The PDK used here is ASAP7 with modified .lib files: the timing, capacitance and power values were changed, while the .lef, .gds and wire RC files are unchanged. All results below are for the modified .lib, and differ from what the original PDK gives.

--- src/rtl/lane_deskew.sv ---
// lane_deskew: receive-side two-lane deskew buffer (clk_f domain).
//
// Each lane locks to an alignment marker word; the non-marker words that
// follow are buffered in a per-lane circular FIFO. Pairs are released in
// lockstep, so lane_0 word k always leaves together with lane_1 word k,
// despite up to DEPTH-1 cycles of inter-lane skew and independent valid gaps.
//
// Ports:
//   clk_f      in   sole clock, rising edge
//   reset      in   synchronous, active-high
//   lane_0/1   in   received lane words (DATA_WIDTH)
//   valid_0/1  in   lane word qualifiers
//   lane_0_out out  deskewed lane 0 word (holds when no pair is released)
//   lane_1_out out  deskewed lane 1 word (holds when no pair is released)
//   valid_out  out  a matched pair is on lane_*_out this cycle
//   aligned    out  high while in the ALIGNED state
//   skew_err   out  one-cycle pulse on lock timeout or FIFO overflow
//
// DEPTH must be at least 2.
module lane_deskew #(
    parameter int                    DATA_WIDTH = 32,
    parameter int                    DEPTH      = 4,
    parameter logic [DATA_WIDTH-1:0] ALIGN_WORD = 32'hBCBC_BCBC
) (
    input  logic                  clk_f,
    input  logic                  reset,
    input  logic [DATA_WIDTH-1:0] lane_0,
    input  logic                  valid_0,
    input  logic [DATA_WIDTH-1:0] lane_1,
    input  logic                  valid_1,
    output logic [DATA_WIDTH-1:0] lane_0_out,
    output logic [DATA_WIDTH-1:0] lane_1_out,
    output logic                  valid_out,
    output logic                  aligned,
    output logic                  skew_err
);

    localparam int PW = $clog2(DEPTH);
    localparam int CW = $clog2(DEPTH + 1);
    localparam logic [CW-1:0] DEPTH_C  = CW'(DEPTH);
    localparam logic [PW-1:0] PTR_LAST = PW'(DEPTH - 1);

    typedef enum logic [1:0] {SEARCH, LOCKING, ALIGNED} state_t;

    state_t                         state_q, state_d;
    logic [1:0]                     armed_q, armed_d;
    logic [CW-1:0]                  cnt_q, cnt_d;
    logic [1:0][PW-1:0]             rp_q, wp_q;
    logic [1:0][CW-1:0]             occ_q;
    logic [DATA_WIDTH-1:0]          mem_q [2][DEPTH];
    logic [1:0][DATA_WIDTH-1:0]     out_q;
    logic                           valid_q, aligned_q, skew_err_q;

    logic [1:0][DATA_WIDTH-1:0]     lane_in;
    logic [1:0]                     mark, push, full, empty;
    logic                           pop, late_mark, timeout, overflow, err;

    function automatic logic [PW-1:0] ptr_inc(input logic [PW-1:0] p);
        return (p == PTR_LAST) ? '0 : p + 1'b1;
    endfunction

    assign lane_in = {lane_1, lane_0};

    always_comb begin
        mark[0] = valid_0 && (lane_0 == ALIGN_WORD);
        mark[1] = valid_1 && (lane_1 == ALIGN_WORD);
        // Markers are never stored; only armed lanes accept data.
        push[0] = armed_q[0] && valid_0 && !mark[0];
        push[1] = armed_q[1] && valid_1 && !mark[1];
        for (int l = 0; l < 2; l++) begin
            full[l]  = (occ_q[l] == DEPTH_C);
            empty[l] = (occ_q[l] == '0);
        end
    end

    // Pop decision uses pre-push occupancy, so a word needs one edge in
    // the FIFO before it can be released.
    assign pop       = (state_q == ALIGNED) && !empty[0] && !empty[1];
    assign late_mark = (mark[0] && !armed_q[0]) || (mark[1] && !armed_q[1]);
    assign timeout   = (state_q == LOCKING) && (cnt_q >= DEPTH_C);
    assign overflow  = (state_q != SEARCH) && !pop &&
                       ((push[0] && full[0]) || (push[1] && full[1]));
    assign err       = timeout || overflow;

    always_comb begin
        state_d = state_q;
        armed_d = armed_q;
        cnt_d   = cnt_q;
        case (state_q)
            SEARCH: begin
                if (mark[0] && mark[1]) begin
                    state_d = ALIGNED;
                    armed_d = 2'b11;
                end else if (mark[0] || mark[1]) begin
                    state_d = LOCKING;
                    armed_d = mark;
                    cnt_d   = CW'(1);
                end
            end
            LOCKING: begin
                // Repeat markers on the armed lane don't count as late_mark,
                // so they cannot restart the skew window.
                cnt_d = cnt_q + 1'b1;
                if (late_mark && (cnt_q < DEPTH_C)) begin
                    state_d = ALIGNED;
                    armed_d = 2'b11;
                end
            end
            default: ;
        endcase
        if (err) begin
            state_d = SEARCH;
            armed_d = 2'b00;
            cnt_d   = '0;
        end
    end

    always_ff @(posedge clk_f) begin
        if (reset) begin
            state_q    <= SEARCH;
            armed_q    <= 2'b00;
            cnt_q      <= '0;
            rp_q       <= '0;
            wp_q       <= '0;
            occ_q      <= '0;
            out_q      <= '0;
            valid_q    <= 1'b0;
            aligned_q  <= 1'b0;
            skew_err_q <= 1'b0;
        end else begin
            state_q    <= state_d;
            armed_q    <= armed_d;
            cnt_q      <= cnt_d;
            aligned_q  <= (state_d == ALIGNED);
            skew_err_q <= err;
            valid_q    <= pop && !err;
            if (err) begin
                rp_q  <= '0;
                wp_q  <= '0;
                occ_q <= '0;
            end else begin
                for (int l = 0; l < 2; l++) begin
                    if (pop) begin
                        out_q[l] <= mem_q[l][rp_q[l]];
                        rp_q[l]  <= ptr_inc(rp_q[l]);
                    end
                    if (push[l])
                        wp_q[l] <= ptr_inc(wp_q[l]);
                    occ_q[l] <= occ_q[l] + CW'(push[l]) - CW'(pop);
                end
            end
        end
    end

    // Storage needs no reset; pointers and occupancy define what is valid.
    always_ff @(posedge clk_f) begin
        for (int l = 0; l < 2; l++)
            if (push[l])
                mem_q[l][wp_q[l]] <= lane_in[l];
    end

    assign lane_0_out = out_q[0];
    assign lane_1_out = out_q[1];
    assign valid_out  = valid_q;
    assign aligned    = aligned_q;
    assign skew_err   = skew_err_q;

endmodule

--- config.mk ---
export PLATFORM = asap7
export DESIGN_NAME = lane_deskew
export DESIGN_NICKNAME = d
export VERILOG_FILES = /design/src/rtl/lane_deskew.sv
export SDC_FILE = /design/constraint.sdc
export NUM_CORES = 1
export LEC_CHECK = 0
export BC_NLDM_LIB_FILES = /design/modified/asap7sc7p5t_AO_RVT_FF_nldm_211120.lib /design/modified/asap7sc7p5t_INVBUF_RVT_FF_nldm_220122.lib /design/modified/asap7sc7p5t_OA_RVT_FF_nldm_211120.lib /design/modified/asap7sc7p5t_SIMPLE_RVT_FF_nldm_211120.lib /design/modified/asap7sc7p5t_SEQ_RVT_FF_nldm_220123.lib
export BUFFER_PORTS_ARGS = -buffer_cell BUFx3_ASAP7_75t_R
export CAP_MARGIN = 10
export CORE_MARGIN = 1
export CORE_UTILIZATION = 40
export CORNER = BC
export CTS_CLUSTER_DIAMETER = 40
export DETAILED_ROUTE_END_ITERATION = 6
export GPL_TIMING_DRIVEN = 0
export PLACE_DENSITY = 0.7
export SLEW_MARGIN = 20
export SYNTH_ARGS = -nofsm -noshare
export SYNTH_HDL_FRONTEND = slang
export SYNTH_SLANG_ARGS = --single-unit
--- constraint.sdc ---
# times in ps, capacitances in fF
create_clock -name clk_f -period 840 [get_ports clk_f]
set_clock_uncertainty 20 [all_clocks]
set_input_delay 0 -clock clk_f [delete_from_list [all_inputs] [get_ports clk_f]]
set_output_delay 0 -clock clk_f [all_outputs]
set_load 2 [all_outputs]
--- asap7_excerpts/config.mk ---
# From asap7/config.mk (excerpt)
# The design's config.mk overrides what is set with ?=.
export DONT_USE_CELLS          = *x1p*_ASAP7* *xp*_ASAP7*
export DONT_USE_CELLS          += SDF* ICG*
export IO_PLACER_H             ?= M4
export IO_PLACER_V             ?= M5
export PLACE_DENSITY ?= 0.60
export MIN_ROUTING_LAYER       ?= M2
export MIN_CLK_ROUTING_LAYER   ?= M4
export MAX_ROUTING_LAYER       ?= M7
--- asap7_excerpts/tech.lef ---
# From asap7/lef/asap7_tech_1x_201209.lef (excerpt)
LAYER M2
  TYPE ROUTING ;
  DIRECTION HORIZONTAL ;
  WIDTH 0.018 ;
  PITCH 0.045 0.036 ;
END M2
LAYER M3
  TYPE ROUTING ;
  DIRECTION VERTICAL ;
  PITCH 0.036 ;
  WIDTH 0.018 ;
END M3
LAYER M4
  TYPE ROUTING ;
  DIRECTION HORIZONTAL ;
  PITCH 0.048 ;
  WIDTH 0.024 ;
END M4
LAYER M5
  TYPE ROUTING ;
  DIRECTION VERTICAL ;
  PITCH 0.048 ;
  WIDTH 0.024 ;
END M5
LAYER M6
  TYPE ROUTING ;
  DIRECTION HORIZONTAL ;
  PITCH 0.064 ;
  WIDTH 0.032 ;
END M6
LAYER M7
  TYPE ROUTING ;
  DIRECTION VERTICAL ;
  PITCH 0.064 ;
  WIDTH 0.032 ;
  TYPE ROUTING ;
  DIRECTION VERTICAL ;
END M7
# From asap7/lef/asap7sc7p5t_28_R_1x_220121a.lef (excerpt)
SITE asap7sc7p5t
  CLASS CORE ;
  SIZE 0.054 BY 0.270 ;
END asap7sc7p5t
--- asap7_excerpts/setRC.tcl ---
# From asap7/setRC.tcl (excerpt)
# Resistance in kohm and capacitance in fF, per um of wire. Final timing uses extracted values instead.
set_layer_rc -layer M2 -resistance 4.62311E-02 -capacitance 1.84542E-01
set_layer_rc -layer M3 -resistance 3.63251E-02 -capacitance 1.53955E-01
set_layer_rc -layer M4 -resistance 2.03083E-02 -capacitance 1.89434E-01
set_layer_rc -layer M5 -resistance 1.93005E-02 -capacitance 1.71593E-01
set_layer_rc -layer M6 -resistance 1.18619E-02 -capacitance 1.76146E-01
set_layer_rc -layer M7 -resistance 1.25311E-02 -capacitance 1.47030E-01
set_wire_rc -signal -resistance 3.23151E-02 -capacitance 1.73323E-01
set_wire_rc -clock -resistance 5.13971E-02 -capacitance 1.44549E-01
--- asap7_excerpts/modified/cells.lib ---
/* Modified .lib (not the original ASAP7 values) */
/* An excerpt, not the whole library; the values are the modified ones that the flow read. Cells:
   for some kinds of gate, the type with the most instances after synthesis of run 1. It also covers
   part of the worst setup path after synthesis of run 1. Delay tables are given for some arcs of
   that path, cut to the rows and columns near its slews and loads. Of an arc's conditions, only
   those that set its delay on the path are kept. Further tables are examples, with their first few
   index points only. Units and nominal conditions, the same in each file, are given once. Other
   cells, attributes and tables are omitted. */
/* /design/modified/asap7sc7p5t_AO_RVT_FF_nldm_211120.lib (modified) */
library (asap7sc7p5t_AO_RVT_FF_nldm_211120) {
  delay_model : table_lookup;
  capacitive_load_unit (1,ff);
  leakage_power_unit : "1pW";
  time_unit : "1ps";
  voltage_unit : "1V";
  nom_voltage : 0.77;
  lu_table_template (delay_template_7x7_x1) {
    variable_1 : input_net_transition;
    variable_2 : total_output_net_capacitance;
  }
  cell (AO21x1_ASAP7_75t_R) {
    area : 0.08748;
    leakage_power () {
      value : 142.706;
    }
    pin (Y) {
      direction : output;
      function : "(A1 * A2) + (B)";
    }
    pin (A1) {
      direction : input;
      capacitance : 0.477406;
    }
    pin (A2) {
      direction : input;
      capacitance : 0.488313;
    }
    pin (B) {
      direction : input;
      capacitance : 0.488537;
    }
  }
  cell (AO33x2_ASAP7_75t_R) {
    area : 0.1458;
    pin (Y) {
      direction : output;
      function : "(A1 * A2 * A3) + (B1 * B2 * B3)";
      timing () {
        related_pin : "B2";
        timing_sense : positive_unate;
        timing_type : combinational;
        when : "(A1 * A2 * !A3 * B1 * B3)";
        cell_fall (delay_template_7x7_x1) {
          index_1 ("20, 40, 80");
          index_2 ("1.44, 2.88, 5.76");
          values ( \
            "45.2774, 49.4387, 56.0957", \
            "54.2218, 58.3814, 64.9407", \
            "68.8489, 73.2344, 79.9475" \
          );
        }
      }
    }
    pin (A1) {
      direction : input;
      capacitance : 0.420306;
    }
    pin (A2) {
      direction : input;
      capacitance : 0.370732;
    }
    pin (A3) {
      direction : input;
      capacitance : 0.396463;
    }
    pin (B1) {
      direction : input;
      capacitance : 0.446108;
    }
    pin (B2) {
      direction : input;
      capacitance : 0.401241;
    }
    pin (B3) {
      direction : input;
      capacitance : 0.417705;
    }
  }
}
/* /design/modified/asap7sc7p5t_INVBUF_RVT_FF_nldm_220122.lib (modified) */
library (asap7sc7p5t_INVBUF_RVT_FF_nldm_211120) {
  lu_table_template (delay_template_7x7_x1) {
    variable_1 : input_net_transition;
    variable_2 : total_output_net_capacitance;
  }
  cell (BUFx2_ASAP7_75t_R) {
    area : 0.0729;
    leakage_power () {
      value : 168.738;
    }
    pin (Y) {
      direction : output;
      function : "A";
      timing () {
        related_pin : "A";
        timing_sense : positive_unate;
        timing_type : combinational;
        cell_fall (delay_template_7x7_x1) {
          index_1 ("10, 20, 40, 80");
          index_2 ("2.88, 5.76, 11.52");
          values ( \
            "14.6583, 17.8766, 23.7755", \
            "17.3225, 20.5431, 26.4061", \
            "21.4738, 24.8042, 30.7442", \
            "27.2577, 30.6798, 36.7843" \
          );
        }
      }
    }
    pin (A) {
      direction : input;
      capacitance : 0.623205;
    }
  }
  cell (INVx1_ASAP7_75t_R) {
    area : 0.04374;
    leakage_power () {
      value : 45.3365;
    }
    pin (Y) {
      direction : output;
      function : "!A";
      timing () {
        related_pin : "A";
        timing_sense : negative_unate;
        timing_type : combinational;
        cell_rise (delay_template_7x7_x1) {
          index_1 ("5, 10");
          index_2 ("0.72, 1.44");
          values ( \
            "5.66287, 7.81609", \
            "7.27438, 9.64965" \
          );
        }
      }
    }
    pin (A) {
      direction : input;
      capacitance : 0.663205;
    }
  }
}
/* /design/modified/asap7sc7p5t_OA_RVT_FF_nldm_211120.lib (modified) */
library (asap7sc7p5t_OA_RVT_FF_nldm_211120) {
  lu_table_template (delay_template_7x7_x1) {
    variable_1 : input_net_transition;
    variable_2 : total_output_net_capacitance;
  }
  power_lut_template (power_template_7x7_x1) {
    variable_1 : input_transition_time;
    variable_2 : total_output_net_capacitance;
  }
  cell (OA211x2_ASAP7_75t_R) {
    area : 0.11664;
    leakage_power () {
      value : 293.353;
    }
    pin (Y) {
      direction : output;
      function : "(A1 * B * C) + (A2 * B * C)";
      timing () {
        related_pin : "A1";
        timing_sense : positive_unate;
        timing_type : combinational;
        cell_rise (delay_template_7x7_x1) {
          index_1 ("5, 10");
          index_2 ("1.44, 2.88");
          values ( \
            "18.9718, 21.7986", \
            "20.3631, 23.0961" \
          );
        }
      }
      internal_power () {
        related_pin : "C";
        when : "(!A1 * A2 * B)";
        rise_power (power_template_7x7_x1) {
          index_1 ("5, 10");
          index_2 ("1.44, 2.88, 5.76");
          values ( \
            "0.331363, 0.340026, 0.353359", \
            "0.32829, 0.33666, 0.350108" \
          );
        }
      }
    }
    pin (A1) {
      direction : input;
      capacitance : 0.427521;
    }
    pin (A2) {
      direction : input;
      capacitance : 0.450631;
    }
    pin (B) {
      direction : input;
      capacitance : 0.345243;
    }
    pin (C) {
      direction : input;
      capacitance : 0.353336;
    }
  }
}
/* /design/modified/asap7sc7p5t_SIMPLE_RVT_FF_nldm_211120.lib (modified) */
library (asap7sc7p5t_SIMPLE_RVT_FF_nldm_250407) {
  lu_table_template (delay_template_7x7) {
    variable_1 : input_net_transition;
    variable_2 : total_output_net_capacitance;
  }
  power_lut_template (power_template_7x7) {
    variable_1 : input_transition_time;
    variable_2 : total_output_net_capacitance;
  }
  cell (AND2x2_ASAP7_75t_R) {
    area : 0.08748;
    cell_leakage_power : 173.64;
    leakage_power () {
      value : 173.64;
    }
    pin (Y) {
      direction : output;
      function : "(A * B)";
      timing () {
        related_pin : "B";
        timing_sense : positive_unate;
        timing_type : combinational;
        cell_rise (delay_template_7x7) {
          index_1 ("5, 10");
          index_2 ("1.44, 2.88");
          values ( \
            "24.0118, 28.1556", \
            "26.4122, 30.538" \
          );
        }
      }
    }
    pin (A) {
      direction : input;
      capacitance : 0.531595;
    }
    pin (B) {
      direction : input;
      capacitance : 0.54239;
    }
  }
  cell (FAx1_ASAP7_75t_R) {
    area : 0.20412;
    cell_leakage_power : 231.234;
    leakage_power () {
      value : 231.234;
    }
    pin (CON) {
      direction : output;
      function : "(!A * !B) + (!A * !CI) + (!B * !CI)";
      timing () {
        related_pin : "CI";
        timing_sense : negative_unate;
        timing_type : combinational;
        when : "(!A * B)";
        cell_rise (delay_template_7x7) {
          index_1 ("10, 20");
          index_2 ("0.72, 1.44");
          values ( \
            "15.0492, 18.9956", \
            "18.1617, 22.0904" \
          );
        }
      }
    }
    pin (SN) {
      direction : output;
      function : "(A * B * !CI) + (A * !B * CI) + (!A * B * CI) + (!A * !B * !CI)";
    }
    pin (A) {
      direction : input;
      capacitance : 2.22718;
    }
    pin (B) {
      direction : input;
      capacitance : 2.44376;
    }
    pin (CI) {
      direction : input;
      capacitance : 1.79991;
    }
  }
  cell (NAND2x1_ASAP7_75t_R) {
    area : 0.08748;
    cell_leakage_power : 156.269;
    leakage_power () {
      value : 156.269;
    }
    pin (Y) {
      direction : output;
      function : "(!A) + (!B)";
      timing () {
        related_pin : "A";
        timing_sense : negative_unate;
        timing_type : combinational;
        cell_rise (delay_template_7x7) {
          index_1 ("5, 10, 20");
          index_2 ("0.72, 1.44, 2.88");
          values ( \
            "12.4855, 15.7091, 21.9754", \
            "15.1243, 18.3672, 24.6761", \
            "19.7938, 23.6523, 30.21" \
          );
        }
      }
      internal_power () {
        related_pin : "B";
        rise_power (power_template_7x7) {
          index_1 ("5, 10, 20");
          index_2 ("0.72, 1.44");
          values ( \
            "0.279711, 0.305815", \
            "0.255113, 0.277761", \
            "0.246417, 0.259966" \
          );
        }
      }
    }
    pin (A) {
      direction : input;
      capacitance : 1.26241;
    }
    pin (B) {
      direction : input;
      capacitance : 1.26424;
    }
  }
  cell (NOR2x1_ASAP7_75t_R) {
    area : 0.08748;
    cell_leakage_power : 62.3871;
    leakage_power () {
      value : 62.3871;
    }
    pin (Y) {
      direction : output;
      function : "(!A * !B)";
      timing () {
        related_pin : "A";
        timing_sense : negative_unate;
        timing_type : combinational;
        cell_rise (delay_template_7x7) {
          index_1 ("5, 10, 20");
          index_2 ("0.72, 1.44, 2.88");
          values ( \
            "10.9831, 14.041, 20.0218", \
            "12.9559, 16.1114, 22.1221", \
            "15.4975, 19.2597, 25.9386" \
          );
        }
      }
    }
    pin (A) {
      direction : input;
      capacitance : 1.13302;
    }
    pin (B) {
      direction : input;
      capacitance : 1.14836;
    }
  }
  cell (OR3x1_ASAP7_75t_R) {
    area : 0.08748;
    cell_leakage_power : 101.201;
    leakage_power () {
      value : 101.201;
    }
    pin (Y) {
      direction : output;
      function : "(A) + (B) + (C)";
    }
    pin (A) {
      direction : input;
      capacitance : 0.732138;
    }
    pin (B) {
      direction : input;
      capacitance : 0.686769;
    }
    pin (C) {
      direction : input;
      capacitance : 0.72382;
    }
  }
  cell (OR3x2_ASAP7_75t_R) {
    area : 0.10206;
    pin (Y) {
      direction : output;
      function : "(A) + (B) + (C)";
      timing () {
        related_pin : "C";
        timing_sense : positive_unate;
        timing_type : combinational;
        cell_fall (delay_template_7x7) {
          index_1 ("5, 10, 20");
          index_2 ("2.88, 5.76");
          values ( \
            "37.4722, 43.9327", \
            "38.6918, 45.1507", \
            "41.0145, 47.483" \
          );
        }
      }
    }
    pin (A) {
      direction : input;
      capacitance : 0.73312;
    }
    pin (B) {
      direction : input;
      capacitance : 0.68671;
    }
    pin (C) {
      direction : input;
      capacitance : 0.720617;
    }
  }
  cell (XNOR2x2_ASAP7_75t_R) {
    area : 0.16038;
    cell_leakage_power : 421.416;
    leakage_power () {
      value : 421.416;
    }
    pin (Y) {
      direction : output;
      function : "(A * B) + (!A * !B)";
      timing () {
        related_pin : "A";
        timing_sense : positive_unate;
        timing_type : combinational;
        when : "B";
        cell_fall (delay_template_7x7) {
          index_1 ("20, 40");
          index_2 ("1.44, 2.88, 5.76");
          values ( \
            "29.1706, 32.4946, 37.986", \
            "34.0932, 37.5117, 43.0679" \
          );
        }
      }
    }
    pin (A) {
      direction : input;
      capacitance : 1.23375;
    }
    pin (B) {
      direction : input;
      capacitance : 1.15635;
    }
  }
}
/* /design/modified/asap7sc7p5t_SEQ_RVT_FF_nldm_220123.lib (modified) */
library (asap7sc7p5t_SEQ_RVT_FF_nldm_220123) {
  lu_table_template (delay_template_7x7) {
    variable_1 : input_net_transition;
    variable_2 : total_output_net_capacitance;
  }
  power_lut_template (passive_power_template_7x1) {
    variable_1 : input_transition_time;
  }
  cell (DFFHQNx1_ASAP7_75t_R) {
    area : 0.2916;
    leakage_power () {
      value : 345.098;
    }
    pin (QN) {
      direction : output;
      function : "IQN";
      timing () {
        related_pin : "CLK";
        timing_sense : non_unate;
        timing_type : rising_edge;
        cell_fall (delay_template_7x7) {
          index_1 ("5, 10, 20");
          index_2 ("1.44, 2.88, 5.76");
          values ( \
            "40.0837, 46.5534, 56.4766", \
            "41.7952, 48.2664, 58.1885", \
            "44.8371, 51.3015, 61.2268" \
          );
        }
      }
    }
    pin (CLK) {
      direction : input;
      capacitance : 0.469809;
      internal_power () {
        when : "(!D * !QN)";
        fall_power (passive_power_template_7x1) {
          index_1 ("5, 10");
          values ( \
            "1.02191, 1.01366" \
          );
        }
      }
    }
    pin (D) {
      direction : input;
      capacitance : 0.559215;
    }
    ff (IQN,IQNN) {
      clocked_on : "CLK";
      next_state : "!D";
    }
  }
}
The following results are with the modified .lib, not the original.
# Cells and area after synthesis of run 1, for the excerpt's cell types
# cell count total_area_um2
set synth_cell_usage {}
lappend synth_cell_usage {DFFHQNx1 344 100.310}
lappend synth_cell_usage {NAND2x1 204 17.846}
lappend synth_cell_usage {BUFx2 162 11.810}
lappend synth_cell_usage {INVx1 162 7.086}
lappend synth_cell_usage {NOR2x1 136 11.897}
lappend synth_cell_usage {OA211x2 133 15.513}
lappend synth_cell_usage {AND2x2 78 6.823}
lappend synth_cell_usage {AO21x1 76 6.648}
lappend synth_cell_usage {OR3x1 69 6.036}
lappend synth_cell_usage {XNOR2x2 11 1.764}
lappend synth_cell_usage {FAx1 2 0.408}
lappend synth_cell_usage {AO33x2 2 0.292}
lappend synth_cell_usage {OR3x2 2 0.204}
lappend synth_cell_usage {{types not in the excerpt (27)} 339 41.495}
lappend synth_cell_usage {{all cells} 1720 228.133}

# Slew, load and delay along the worst setup path after synthesis of run 1
# Ideal clock, no wire load.
dict set report synth_path_start {
  kind {register -> register}
  launch_clk_at_ps 0.0
}
# cell pins edges input_slew_ps fanout load_fF cell_delay_ps out_arrival_ps
set synth_path_arcs {}
lappend synth_path_arcs {DFFHQNx1 CLK->QN rise->fall 0.0 4 5.12 52.6 52.6}
lappend synth_path_arcs {AO33x2 B2->Y fall->fall 39.4 1 0.72 51.9 104.4}
lappend synth_path_arcs {OR3x2 C->Y fall->fall 13.2 4 4.31 42.6 147.1}
lappend synth_path_arcs {BUFx2 A->Y fall->fall 24.3 10 6.47 22.2 169.3}
lappend synth_path_arcs {BUFx2 A->Y fall->fall 16.4 10 9.10 23.0 192.2}
lappend synth_path_arcs {XNOR2x2 A->Y fall->fall 21.6 1 0.64 27.7 220.0}
lappend synth_path_arcs {OR2x2 B->Y fall->fall 8.8 1 1.80 24.6 244.6}
lappend synth_path_arcs {FAx1 CI->CON fall->rise 12.8 1 1.23 18.7 263.3}
lappend synth_path_arcs {XOR2x2 B->Y rise->rise 31.3 1 1.16 39.1 302.4}
lappend synth_path_arcs {XNOR2x2 B->Y rise->rise 11.0 1 0.54 26.6 329.0}
lappend synth_path_arcs {AND2x2 B->Y rise->rise 8.4 1 0.56 23.1 352.1}
dict set report synth_capture {
  arrival_ps 352.1
  required_time_ps 802.8
  setup_slack_ps 450.6
}

The following results are with the modified .lib, not the original.
==> metrics, run 1 <==
result of the run completed; setup slack at placement 423 ps; fraction of synthesis flops using an asynchronous set or reset pin 0%; Routed M2 length 2.07 mm; synthesized area divided by synthesized cell count 0.133 um^2; total core area between 500 and 600 um^2; share of cells above drive strength 1 54.7%; setup repair after global routing missed its margin false; worst hold path type input port to flop; clock edge transition at the registers on the reported setup and hold paths 17 ps; fin worst setup slack 430 ps; Placed Cells roughly 2000; Worst EP arrival between 400 and 500 ps; length of routed M4 wiring between 500 and 600 um; post-synthesis cell type with the largest combined area DFFHQNx1_ASAP7_75t_R; total number of nets in the final design 2463; effective utilization at floorplan about two fifths; share of synthesized area occupied by flip-flops and latches between 40% and 50%; placer congestion estimate approximately 0.55; required time of the critical path 869 ps; Final TNS setup 0 ps; Final HPWL DP 3.65 mm; maximum root-to-sink buffer count 3; post-synthesis share of cell area spent on full adders, half adders and majority gates 0.179%; Rows 88; netlist area before placement 228 um^2; number of register bits inferred by synthesis roughly 340; Gates resized, CTS repair 0; category of the worst setup path launch point flop; total DRC errors in the routed layout 0; number of DRC markers after the initial detailed-route iteration 287; number of buffers inserted by post-CTS setup repair 0; gate count after technology mapping ~1700; count of clock tree sinks 344; Cell Count, Final, Fillers Out ~2600; FILL cells ~2600; later-pin clock latency in the skew report 57 ps; area used by multi-input combinational logic around 110 um^2; total gr overflow 0; post-synthesis compound-gate area fraction 23.9%; synthesis-to-layout area growth 27.1%; H-tree Lvls 1; transition at the pin with the smallest max-transition slack approximately 70 ps; Port Buf Inserts 134; Pre-antenna DRT Iters 4; post-layout instance area 290 um^2; first-pass GRT wire length 8.51 mm; highest achievable clock rate 2440 MHz; detailed-routed wire length on M3 2.95 mm; routed length per instance about 2.2 um; total routing usage reported by global routing 9.82%; setup violation total in the final timing report 0; post-layout min period just over 400 ps; type of the setup path with the least slack flop to flop; antenna diode instance count 0; critical path peak fanout 10; number of library cell types mapped by synthesis 40; register area between 100 and 150 um^2; die height around 26 um; synthesized-area fraction occupied by xor and xnor cells ~1.1%; Net Count, Synth 1790; simple-gate area share of the yosys netlist a little over a fifth; Antenna Nets Post-Route 0; commonest cells in the synthesized netlist 344 x DFFHQNx1_ASAP7_75t_R, 204 x NAND2x1_ASAP7_75t_R, 162 x BUFx2_ASAP7_75t_R, 162 x INVx1_ASAP7_75t_R, 136 x NOR2x1_ASAP7_75t_R; Die Outline Area 670 um^2; primary flip-flop cell chosen by synthesis mapping DFFHQNx1_ASAP7_75t_R; largest net degree at the start of global routing 27; die extent in x ~26 um; core utilization of the finished layout 51.2%; final hold viol count 0; tightest slew margin relative to the limit between 70% and 80%; share of the clock period used by the worst path approximately half; clock tree from TritonCTS done; PwrDens 5460 mW/mm^2; via count of the first global-routing pass 16200; top-area cell type share of the netlist area 44.0%; number of buffers created by CTS 18; max-slew violations 0; total via count in the routed design 17900; max-cap viol count 0; # IOs 135; cell leakage power 439 nW; average via count per standard cell 6.95; combinational family with the most area after synthesis compound AO/OA/AOI/OAI gates; root buffer cell BUFx8_ASAP7_75t_R; most common cell in the netlist DFFHQNx1_ASAP7_75t_R; Synth Warn # 1; highest ir drop seen on vdd between 0.002 and 0.0025 V; placed inst area 245 um^2; endpoint type of the worst setup path flop; ranking of synthesized cells by area DFFHQNx1_ASAP7_75t_R 44%, NAND2x1_ASAP7_75t_R 7.8%, OA211x2_ASAP7_75t_R 6.8%; total detailed-routing wirelength 5.71 mm
==> kinds of logic after synthesis <==
kind of cell,Yosys count
DFF,344
AOI/OAI and AO/OA,473
adders and majority gates,2
and+or+nand+nor,532
xor gates and xnor gates,15
buffers and inverters,354
==> routing by layer <==
layer | global-route usage, % | vias to the layer above | part of all wire [%]
M4 | 1.86 | 111 | 9.8
M2 | 22.3 | 9757 | 36
M6 | 0 | 0 | 0
M5 | 1.37 | 2 | 2.3
M7 | 0 | - | 0
M1 | - | 6984 | -
M3 | 21.7 | 1074 | 52
==> cells in the final DEF, fill, tap and decap left out, types with 6 or more instances in the layout <==
cell type and instances:
BUFx2_ASAP7_75t_R 682, DFFHQNx1_ASAP7_75t_R 344, NAND2x1_ASAP7_75t_R 204, INVx1_ASAP7_75t_R 162, BUFx3_ASAP7_75t_R 152, NOR2x1_ASAP7_75t_R 136, OA211x2_ASAP7_75t_R 133, OA21x2_ASAP7_75t_R 131
AND2x2_ASAP7_75t_R 78, AO21x1_ASAP7_75t_R 76, OR3x1_ASAP7_75t_R 69, AOI211x1_ASAP7_75t_R 64, AO21x2_ASAP7_75t_R 56, BUFx16f_ASAP7_75t_R 16, BUFx6f_ASAP7_75t_R 12, XNOR2x2_ASAP7_75t_R 11
AND4x1_ASAP7_75t_R 9, BUFx8_ASAP7_75t_R 7, AND5x1_ASAP7_75t_R 6
==> worst paths after layout <==
check                           cells after the start                 endpoint  slack [ps]                    start
worst min-delay path                                8  mem_q[0][244]$_DFFE_PP_         0.9               lane_1[20]
worst min register to register                      2  mem_q[0][166]$_DFFE_PP_          33  mem_q[0][166]$_DFFE_PP_
worst max-delay path                               10      occ_q[5]$_SDFF_PP0_         430      occ_q[1]$_SDFF_PP0_
worst max register to register                     10      occ_q[5]$_SDFF_PP0_         430      occ_q[1]$_SDFF_PP0_
==> area by class of cell <==
class                           instances  area share [%]
Tap cell                              176            1.77
Clock buffer                           26            2.32
Timing Repair Buffer                  653            17.1
Sequential cell                       344            34.6
Buffer                                192            5.20
Multi-Input combinational cell       1022            36.4
Inverter                              162            2.44
Clock inverter                          4           0.131
==> critical path, stage by stage (launching register included) <==
cell and delay, ps:
DFFHQNx1_ASAP7_75t_R 58, AO33x2_ASAP7_75t_R 54, OR3x2_ASAP7_75t_R 44, BUFx2_ASAP7_75t_R 28
BUFx2_ASAP7_75t_R 29, XNOR2x2_ASAP7_75t_R 30, OR2x2_ASAP7_75t_R 25, FAx1_ASAP7_75t_R 19
XOR2x2_ASAP7_75t_R 40, XNOR2x2_ASAP7_75t_R 27, AND2x2_ASAP7_75t_R 24
==> what timing repair did <==
action / CTS / global route
endpoints found under the setup margin: 0 / 0
hold buffers: 416 / 103
hold endpoints to repair: 275 / 63
==> state kept, by name, indices dropped and copies added (netlist names), 2 cells and up <==
register	flops
state_q	2
lane_0_out	32
mem_q	256
wp_q	4
cnt_q	3
armed_q	2
lane_1_out	32
rp_q	4
occ_q	6
==> power breakdown <==
part	switching (mW)	leakage (nW)	total, mW	internal (mW)
sequential	0.00000000313	106	0.862	0.862
clock	0.210	13.2	0.620	0.410
combinational	0.0260	320	0.100	0.0741
total	0.236	439	1.58	1.35
==> metrics by stage <==
step	hold slack (ps)	power (mW)
floorplan	-22.2	0.897
global placement	-7.62	0.923
detailed placement	-7.81	0.923
CTS	-64.7	1.57
global route	-0.266	1.60
finish	0.935	1.58
No activity file was read; power rests on OpenSTA's default activity.
==> inputs of run 2 (changes only) <==
Settings changed: PLACE_DENSITY 0.7 to 0.72.
Clock period 840 ps to 353 ps, I/O delays scaled along.
The following results are with the modified .lib, not the original.
==> run 2 against run 1 <==
  * Utilization increased by 0.52 points
  * Power rose by 140%
  * Cell area increased by 1.0%
  * Clock power increased by 140%
  * Via count up 0.66%
  * Sequential power increased by 140%
  * Clock-buffer cell count increased by 1
==> metrics, run 2 (synthesis gave the netlist of run 1 again) <==
die height 25.9 um; total routing usage reported by global routing 9.94%; # IOs 135; setup repair after global routing missed its margin false; most frequent cells in the layout 696 x BUFx2_ASAP7_75t_R, 342 x DFFHQNx1_ASAP7_75t_R, 203 x NAND2x1_ASAP7_75t_R; post-layout min period 346 ps; type of the setup path with the least slack flop to flop; total detailed-routing wirelength 5.78 mm; core utilization of the finished layout 51.8%; NetSw 0.569 mW; total core area 566 um^2; highest ir drop seen on vdd 0.00781 V; total number of nets in the final design 2490; synthesis-to-layout area growth 28.4%; antenna diode instance count 0; post-layout instance area around 290 um^2; root buffer cell BUFx8_ASAP7_75t_R; register-to-register setup slack 7 ps; Rows 88; critical register-to-register path endpoint occ_q[5]$_SDFF_PP0_; via count of the first global-routing pass 16200; crit-path most repeated cell AND2x2_ASAP7_75t_R; maximum root-to-sink buffer count 3; largest net degree at the start of global routing 27; average via count per standard cell 6.92; final hold viol count 0; total gr overflow 0; share of cells above drive strength 1 between 50% and 60%; result of the run completed; later-pin clock latency in the skew report 58 ps; worst reg2reg path startpoint occ_q[2]$_SDFF_PP0_; clock power share 39.8%; H-tree Lvls 1; Port Buf Inserts 134; Die Outline Area 670 um^2; max-cap viol count 0; PwrDens approximately 13000 mW/mm^2; Hold Crit Endpoint mem_q[0][246]$_DFFE_PP_; worst-case reg-to-reg path depth 10; number of flip-flops in the largest register 256; effective utilization at floorplan between 40% and 50%; Net Sw Frac 14.9%; share of the clock period used by the worst path 98.1%; tightest slew margin relative to the limit 79.3%; number of buffers created by CTS 18; endpoint type of the worst setup path flop; most frequent standard cell in the layout excluding fill and tap cells BUFx2_ASAP7_75t_R; HP Start lane_1[22]; critical path peak fanout 10; transition at the pin with the smallest max-transition slack 66.4 ps; share of total power in combinational logic 6.4%; count of clock tree sinks 344; clock edge transition at the registers on the reported setup and hold paths about 15 ps; number of DRC markers after the initial detailed-route iteration between 300 and 400; required time of the critical path 384 ps; sequential share of power between 50 and 60%; placer congestion estimate 0.554; total via count in the routed design 18000; setup violation total in the final timing report 0; Cell Chain, Critical Path AO33x2 -> OR3x2 -> BUFx6f -> INVx2 -> BUFx3 -> AND2x2 -> FAx1 -> XOR2x2 -> XNOR2x2 -> AND2x2; Internal Dissipation 3.24 mW; Final HPWL DP 3.62 mm; cell with the largest stage delay on the worst path AO33x2_ASAP7_75t_R; highest achievable clock rate 2890 MHz; slowest cell delay on critical path ~50 ps; Critical path buffers and inverters 3; clock tree from TritonCTS done; total DRC errors in the routed layout 0; hold-critical path depth 8; worst hold path type input port to flop; Worst EP arrival about 380 ps; max-slew violations 0; routed length per instance 2.22 um; cell leakage power 447 nW; total power 3.81 mW; first-pass GRT wire length 8.59 mm; category of the worst setup path launch point flop; dominant delay contributor by cell family on the critical path simple AND/OR/NAND/NOR gates; Pre-antenna DRT Iters 4; FILL cells 2584; die extent in x 25.9 um; placed inst area 245 um^2; Antenna Nets Post-Route 0
[run 2: timing repair]
action,CTS,global route
setup endpoints to repair,2,1
pin swaps,1,5
resized for setup,2,1
hold buffers,414,120
hold endpoints to repair,278,147
setup buffers,5,7
[run 2: worst max path at each step]
stage                                   start                  end  slack [ps]  depth (start not counted)
final                     occ_q[2]$_SDFF_PP0_  occ_q[5]$_SDFF_PP0_           7                         10
after global routing      occ_q[2]$_SDFF_PP0_  occ_q[5]$_SDFF_PP0_           1                         10
after CTS                 occ_q[2]$_SDFF_PP0_  occ_q[5]$_SDFF_PP0_         0.2                         10
after detailed placement           lane_1[26]  occ_q[5]$_SDFF_PP0_         -45                         12
after global placement             lane_1[26]  occ_q[5]$_SDFF_PP0_         -42                         12
after floorplan                    lane_1[23]  occ_q[5]$_SDFF_PP0_         -14                         11
[run 2: power by group through the flow]
stage / clock (mW) / combinational [mW] / sequential (mW)
3_3_place_gp: 0 / 0.0742 / 2.12
5_1_grt: 1.55 / 0.248 / 2.05
3_5_place_dp: 0 / 0.0741 / 2.12
6_report: 1.51 / 0.243 / 2.05
4_1_cts: 1.51 / 0.194 / 2.06
2_1_floorplan: 0 / 0.0120 / 2.12
[run 2: per-stage QoR]
stage / setup TNS [ps] / cells / setup slack [ps] / hold WS, ps
finish: 0 / 2608 / 6.76 / 1.34
global route: 0 / 2608 / 1.16 / 0.337
CTS: 0 / 2481 / 0.156 / -63.0
detailed placement: -81.2 / 2030 / -45.1 / -7.85
global placement: -75.1 / 2030 / -42.0 / -8.34
floorplan: -18.6 / 1720 / -13.8 / -22.2
[run 2: routing by layer]
layer,share of wire [%],wire length [um],global-route usage [%],vias up
M1,-,-,-,7039
M2,37,2120,23.0,9842
M3,52,2990,21.8,1060
M4,9.9,573,1.59,105
M5,1.8,105,1.47,0
M6,0,0,0,0
M7,0,0,0,-
[run 2: layout make-up]
cell class                      instances  area, um^2  share of cell area, %
Tap cell                              176        5.13                   1.75
Timing Repair Buffer                  680        51.7                   17.7
Clock buffer                           27        6.93                   2.36
Sequential cell                       344         100                   34.3
Clock inverter                          5       0.437                  0.149
Inverter                              162        7.12                   2.43
Buffer                                192        15.4                   5.24
Multi-Input combinational cell       1022         106                   36.2
[run 2: worst register-to-register path, stage delays in order, from the launching register on]
cell and delay, ps:
DFFHQNx1_ASAP7_75t_R 47, AO33x2_ASAP7_75t_R 49, OR3x2_ASAP7_75t_R 37, BUFx6f_ASAP7_75t_R 15
INVx2_ASAP7_75t_R 12, BUFx3_ASAP7_75t_R 18, AND2x2_ASAP7_75t_R 34, FAx1_ASAP7_75t_R 19
XOR2x2_ASAP7_75t_R 38, XNOR2x2_ASAP7_75t_R 27, AND2x2_ASAP7_75t_R 23
==> inputs of run 3 (changes only) <==
==> constraint.sdc (replaced) <==
# times in ps, capacitances in fF
create_clock -name clk_f -period 353 [get_ports clk_f]
set_clock_uncertainty 20 [all_clocks]
set_input_delay 35.3 -clock clk_f [delete_from_list [all_inputs] [get_ports clk_f]]
set_output_delay 35.3 -clock clk_f [all_outputs]
set_load 2 [all_outputs]
The following results are with the modified .lib, not the original.
==> run 3 against run 2 <==
  * Die area unchanged
  * Sequential power about the same
  * Global-route usage decreased by 0.38 points
  * Cell area is 5.7% lower
  * First-iteration DRC count down 24%
  * Clock-buffer cell count down 1
  * Clock power fell by 3%
  * Utilization shrank 2.9 points
  * Final cell count down 9.0%
  * Critical path depth rose by 2
  * Critical endpoint unchanged
==> metrics, run 3 (synthesis gave the netlist of run 1 again) <==
type of the setup path with the least slack input port to flop; worst hold path type input port to flop; clock tree from TritonCTS done; synthesis-to-layout area growth 21.1%; register-to-register setup slack 7 ps; core utilization of the finished layout 48.8%; die extent in x around 26 um; Routed M2 length 2.04 mm; critical path peak fanout 5; placer congestion estimate 0.556; number of flip-flops in the largest register approximately 260; register area 100 um^2; Rows slightly below 90; cell leakage power 422 nW; setup violation total in the final timing report 0; total core area between 500 and 600 um^2; endpoint type of the worst setup path flop; effective utilization at floorplan 40.3%; number of buffers created by CTS 18; antenna diode instance count 0; total detailed-routing wirelength 5.42 mm; Antenna Nets Post-Route 0; max-cap viol count 0; highest achievable clock rate 2840 MHz; transition at the pin with the smallest max-transition slack around 68 ps; Worst EP arrival between 300 and 400 ps; critical register-to-register path endpoint occ_q[5]$_SDFF_PP0_; category of the worst setup path launch point input port; Cell Count, Final, Fillers Out between 2000 and 2500; HP Start lane_0[14]; most frequent cells in the layout 455 x BUFx2_ASAP7_75t_R, 342 x DFFHQNx1_ASAP7_75t_R, 204 x NAND2x1_ASAP7_75t_R; count of clock tree sinks 344; FILL cells 2676; Die Outline Area ~670 um^2; setup repair after global routing missed its margin true; Final HPWL DP 3.63 mm; area used by multi-input combinational logic 106 um^2; final hold viol count 0; length of routed M4 wiring roughly 520 um; Port Buf Inserts 134; hold-critical path depth 5; detailed-routed wire length on M3 2.74 mm; Hold Crit Endpoint mem_q[0][78]$_DFFE_PP_; required time of the critical path 379 ps; max-slew violations 0; post-layout min period about 350 ps; share of the clock period used by the worst path between 90 and 100%; number of DRC markers after the initial detailed-route iteration 234; Pre-antenna DRT Iters 4; die height approximately 26 um; most frequent standard cell in the layout excluding fill and tap cells BUFx2_ASAP7_75t_R; result of the run completed; # IOs 135; routed length per instance ~2.3 um; via count of the first global-routing pass 15500; root buffer cell BUFx8_ASAP7_75t_R; later-pin clock latency in the skew report 59 ps; tightest slew margin relative to the limit 78.8%; worst reg2reg path startpoint occ_q[1]$_SDFF_PP0_; highest ir drop seen on vdd 0.00841 V; PwrDens 13300 mW/mm^2; total via count in the routed design 16800; total power 3.68 mW; Placed Cells ~2000; average via count per standard cell between 7 and 8; first-pass GRT wire length 8.24 mm; total number of nets in the final design 2255; worst-case reg-to-reg path depth 10; maximum root-to-sink buffer count 3; share of cells above drive strength 1 50.7%; total gr overflow 0; total routing usage reported by global routing under 10%; largest net degree at the start of global routing 27; total DRC errors in the routed layout 0; clock edge transition at the registers on the reported setup and hold paths 16 ps; H-tree Lvls 1
## run 3: per-layer routing
| metal | global-route usage, % | share of wire, % |
|---|---|---|
| M5 | 1.46 | 2.1 |
| M7 | 0 | 0 |
| M6 | 0 | 0 |
| M2 | 22.2 | 38 |
| M3 | 20.7 | 51 |
| M4 | 1.72 | 9.7 |
## run 3: layout make-up
class	count	share of cell area, %
plain buffers	191	5.53
clock buffers	26	2.40
clock inverters	5	0.264
inverters	162	2.58
multi-input cells	1022	38.5
flip-flops and latches	344	36.3
well taps	176	1.86
repair buffers	446	12.6
## run 3: metrics by stage
stage | TNS, ps | cell area, um^2 | setup slack [ps] | hold WS [ps]
detailed placement | -1956 | 245 | -76.3 | 27.2
global placement | -1636 | 245 | -71.5 | 27.2
CTS | -5.63 | 274 | -5.63 | 0.148
floorplan | -81.2 | 228 | -40.9 | 13.1
global route | -4.43 | 276 | -4.43 | 0.595
finish | 0 | 276 | 0.284 | 0.258
## run 3: worst max-delay path, stage by stage
cell	delay (ps)
BUFx6f_ASAP7_75t_R	8
AND4x1_ASAP7_75t_R	41
AND5x1_ASAP7_75t_R	53
AND3x1_ASAP7_75t_R	37
AO21x1_ASAP7_75t_R	22
BUFx3_ASAP7_75t_R	15
XNOR2x2_ASAP7_75t_R	32
OR2x2_ASAP7_75t_R	25
FAx1_ASAP7_75t_R	19
XOR2x2_ASAP7_75t_R	40
XNOR2x2_ASAP7_75t_R	27
AND2x2_ASAP7_75t_R	23
## run 3: what timing repair did
item / in CTS / in global routing
hold buffers: 289 / 5
pin swaps: 2 / 16
cloned: 0 / 0
gates resized for setup: 9 / 9
setup buffers: 7 / 11
endpoints found under the hold margin: 258 / 7
endpoints found under the setup margin: 4 / 2
## run 3: how the worst max path moves through the flow
stage / end / startpoint / cells after the start
final: occ_q[5]$_SDFF_PP0_ / lane_1[15] / 12
after detailed placement: occ_q[5]$_SDFF_PP0_ / lane_1[4] / 12
after CTS: occ_q[5]$_SDFF_PP0_ / occ_q[1]$_SDFF_PP0_ / 10
after global routing: occ_q[5]$_SDFF_PP0_ / lane_1[15] / 12
after global placement: occ_q[5]$_SDFF_PP0_ / lane_1[23] / 12
after floorplan: occ_q[5]$_SDFF_PP0_ / lane_1[4] / 11
## run 3: report_power, final
part | switching, mW | internal [mW]
registers | 0.00000000735 | 2.05
clock network | 0.504 | 0.962
logic | 0.0491 | 0.117
total | 0.553 | 3.13
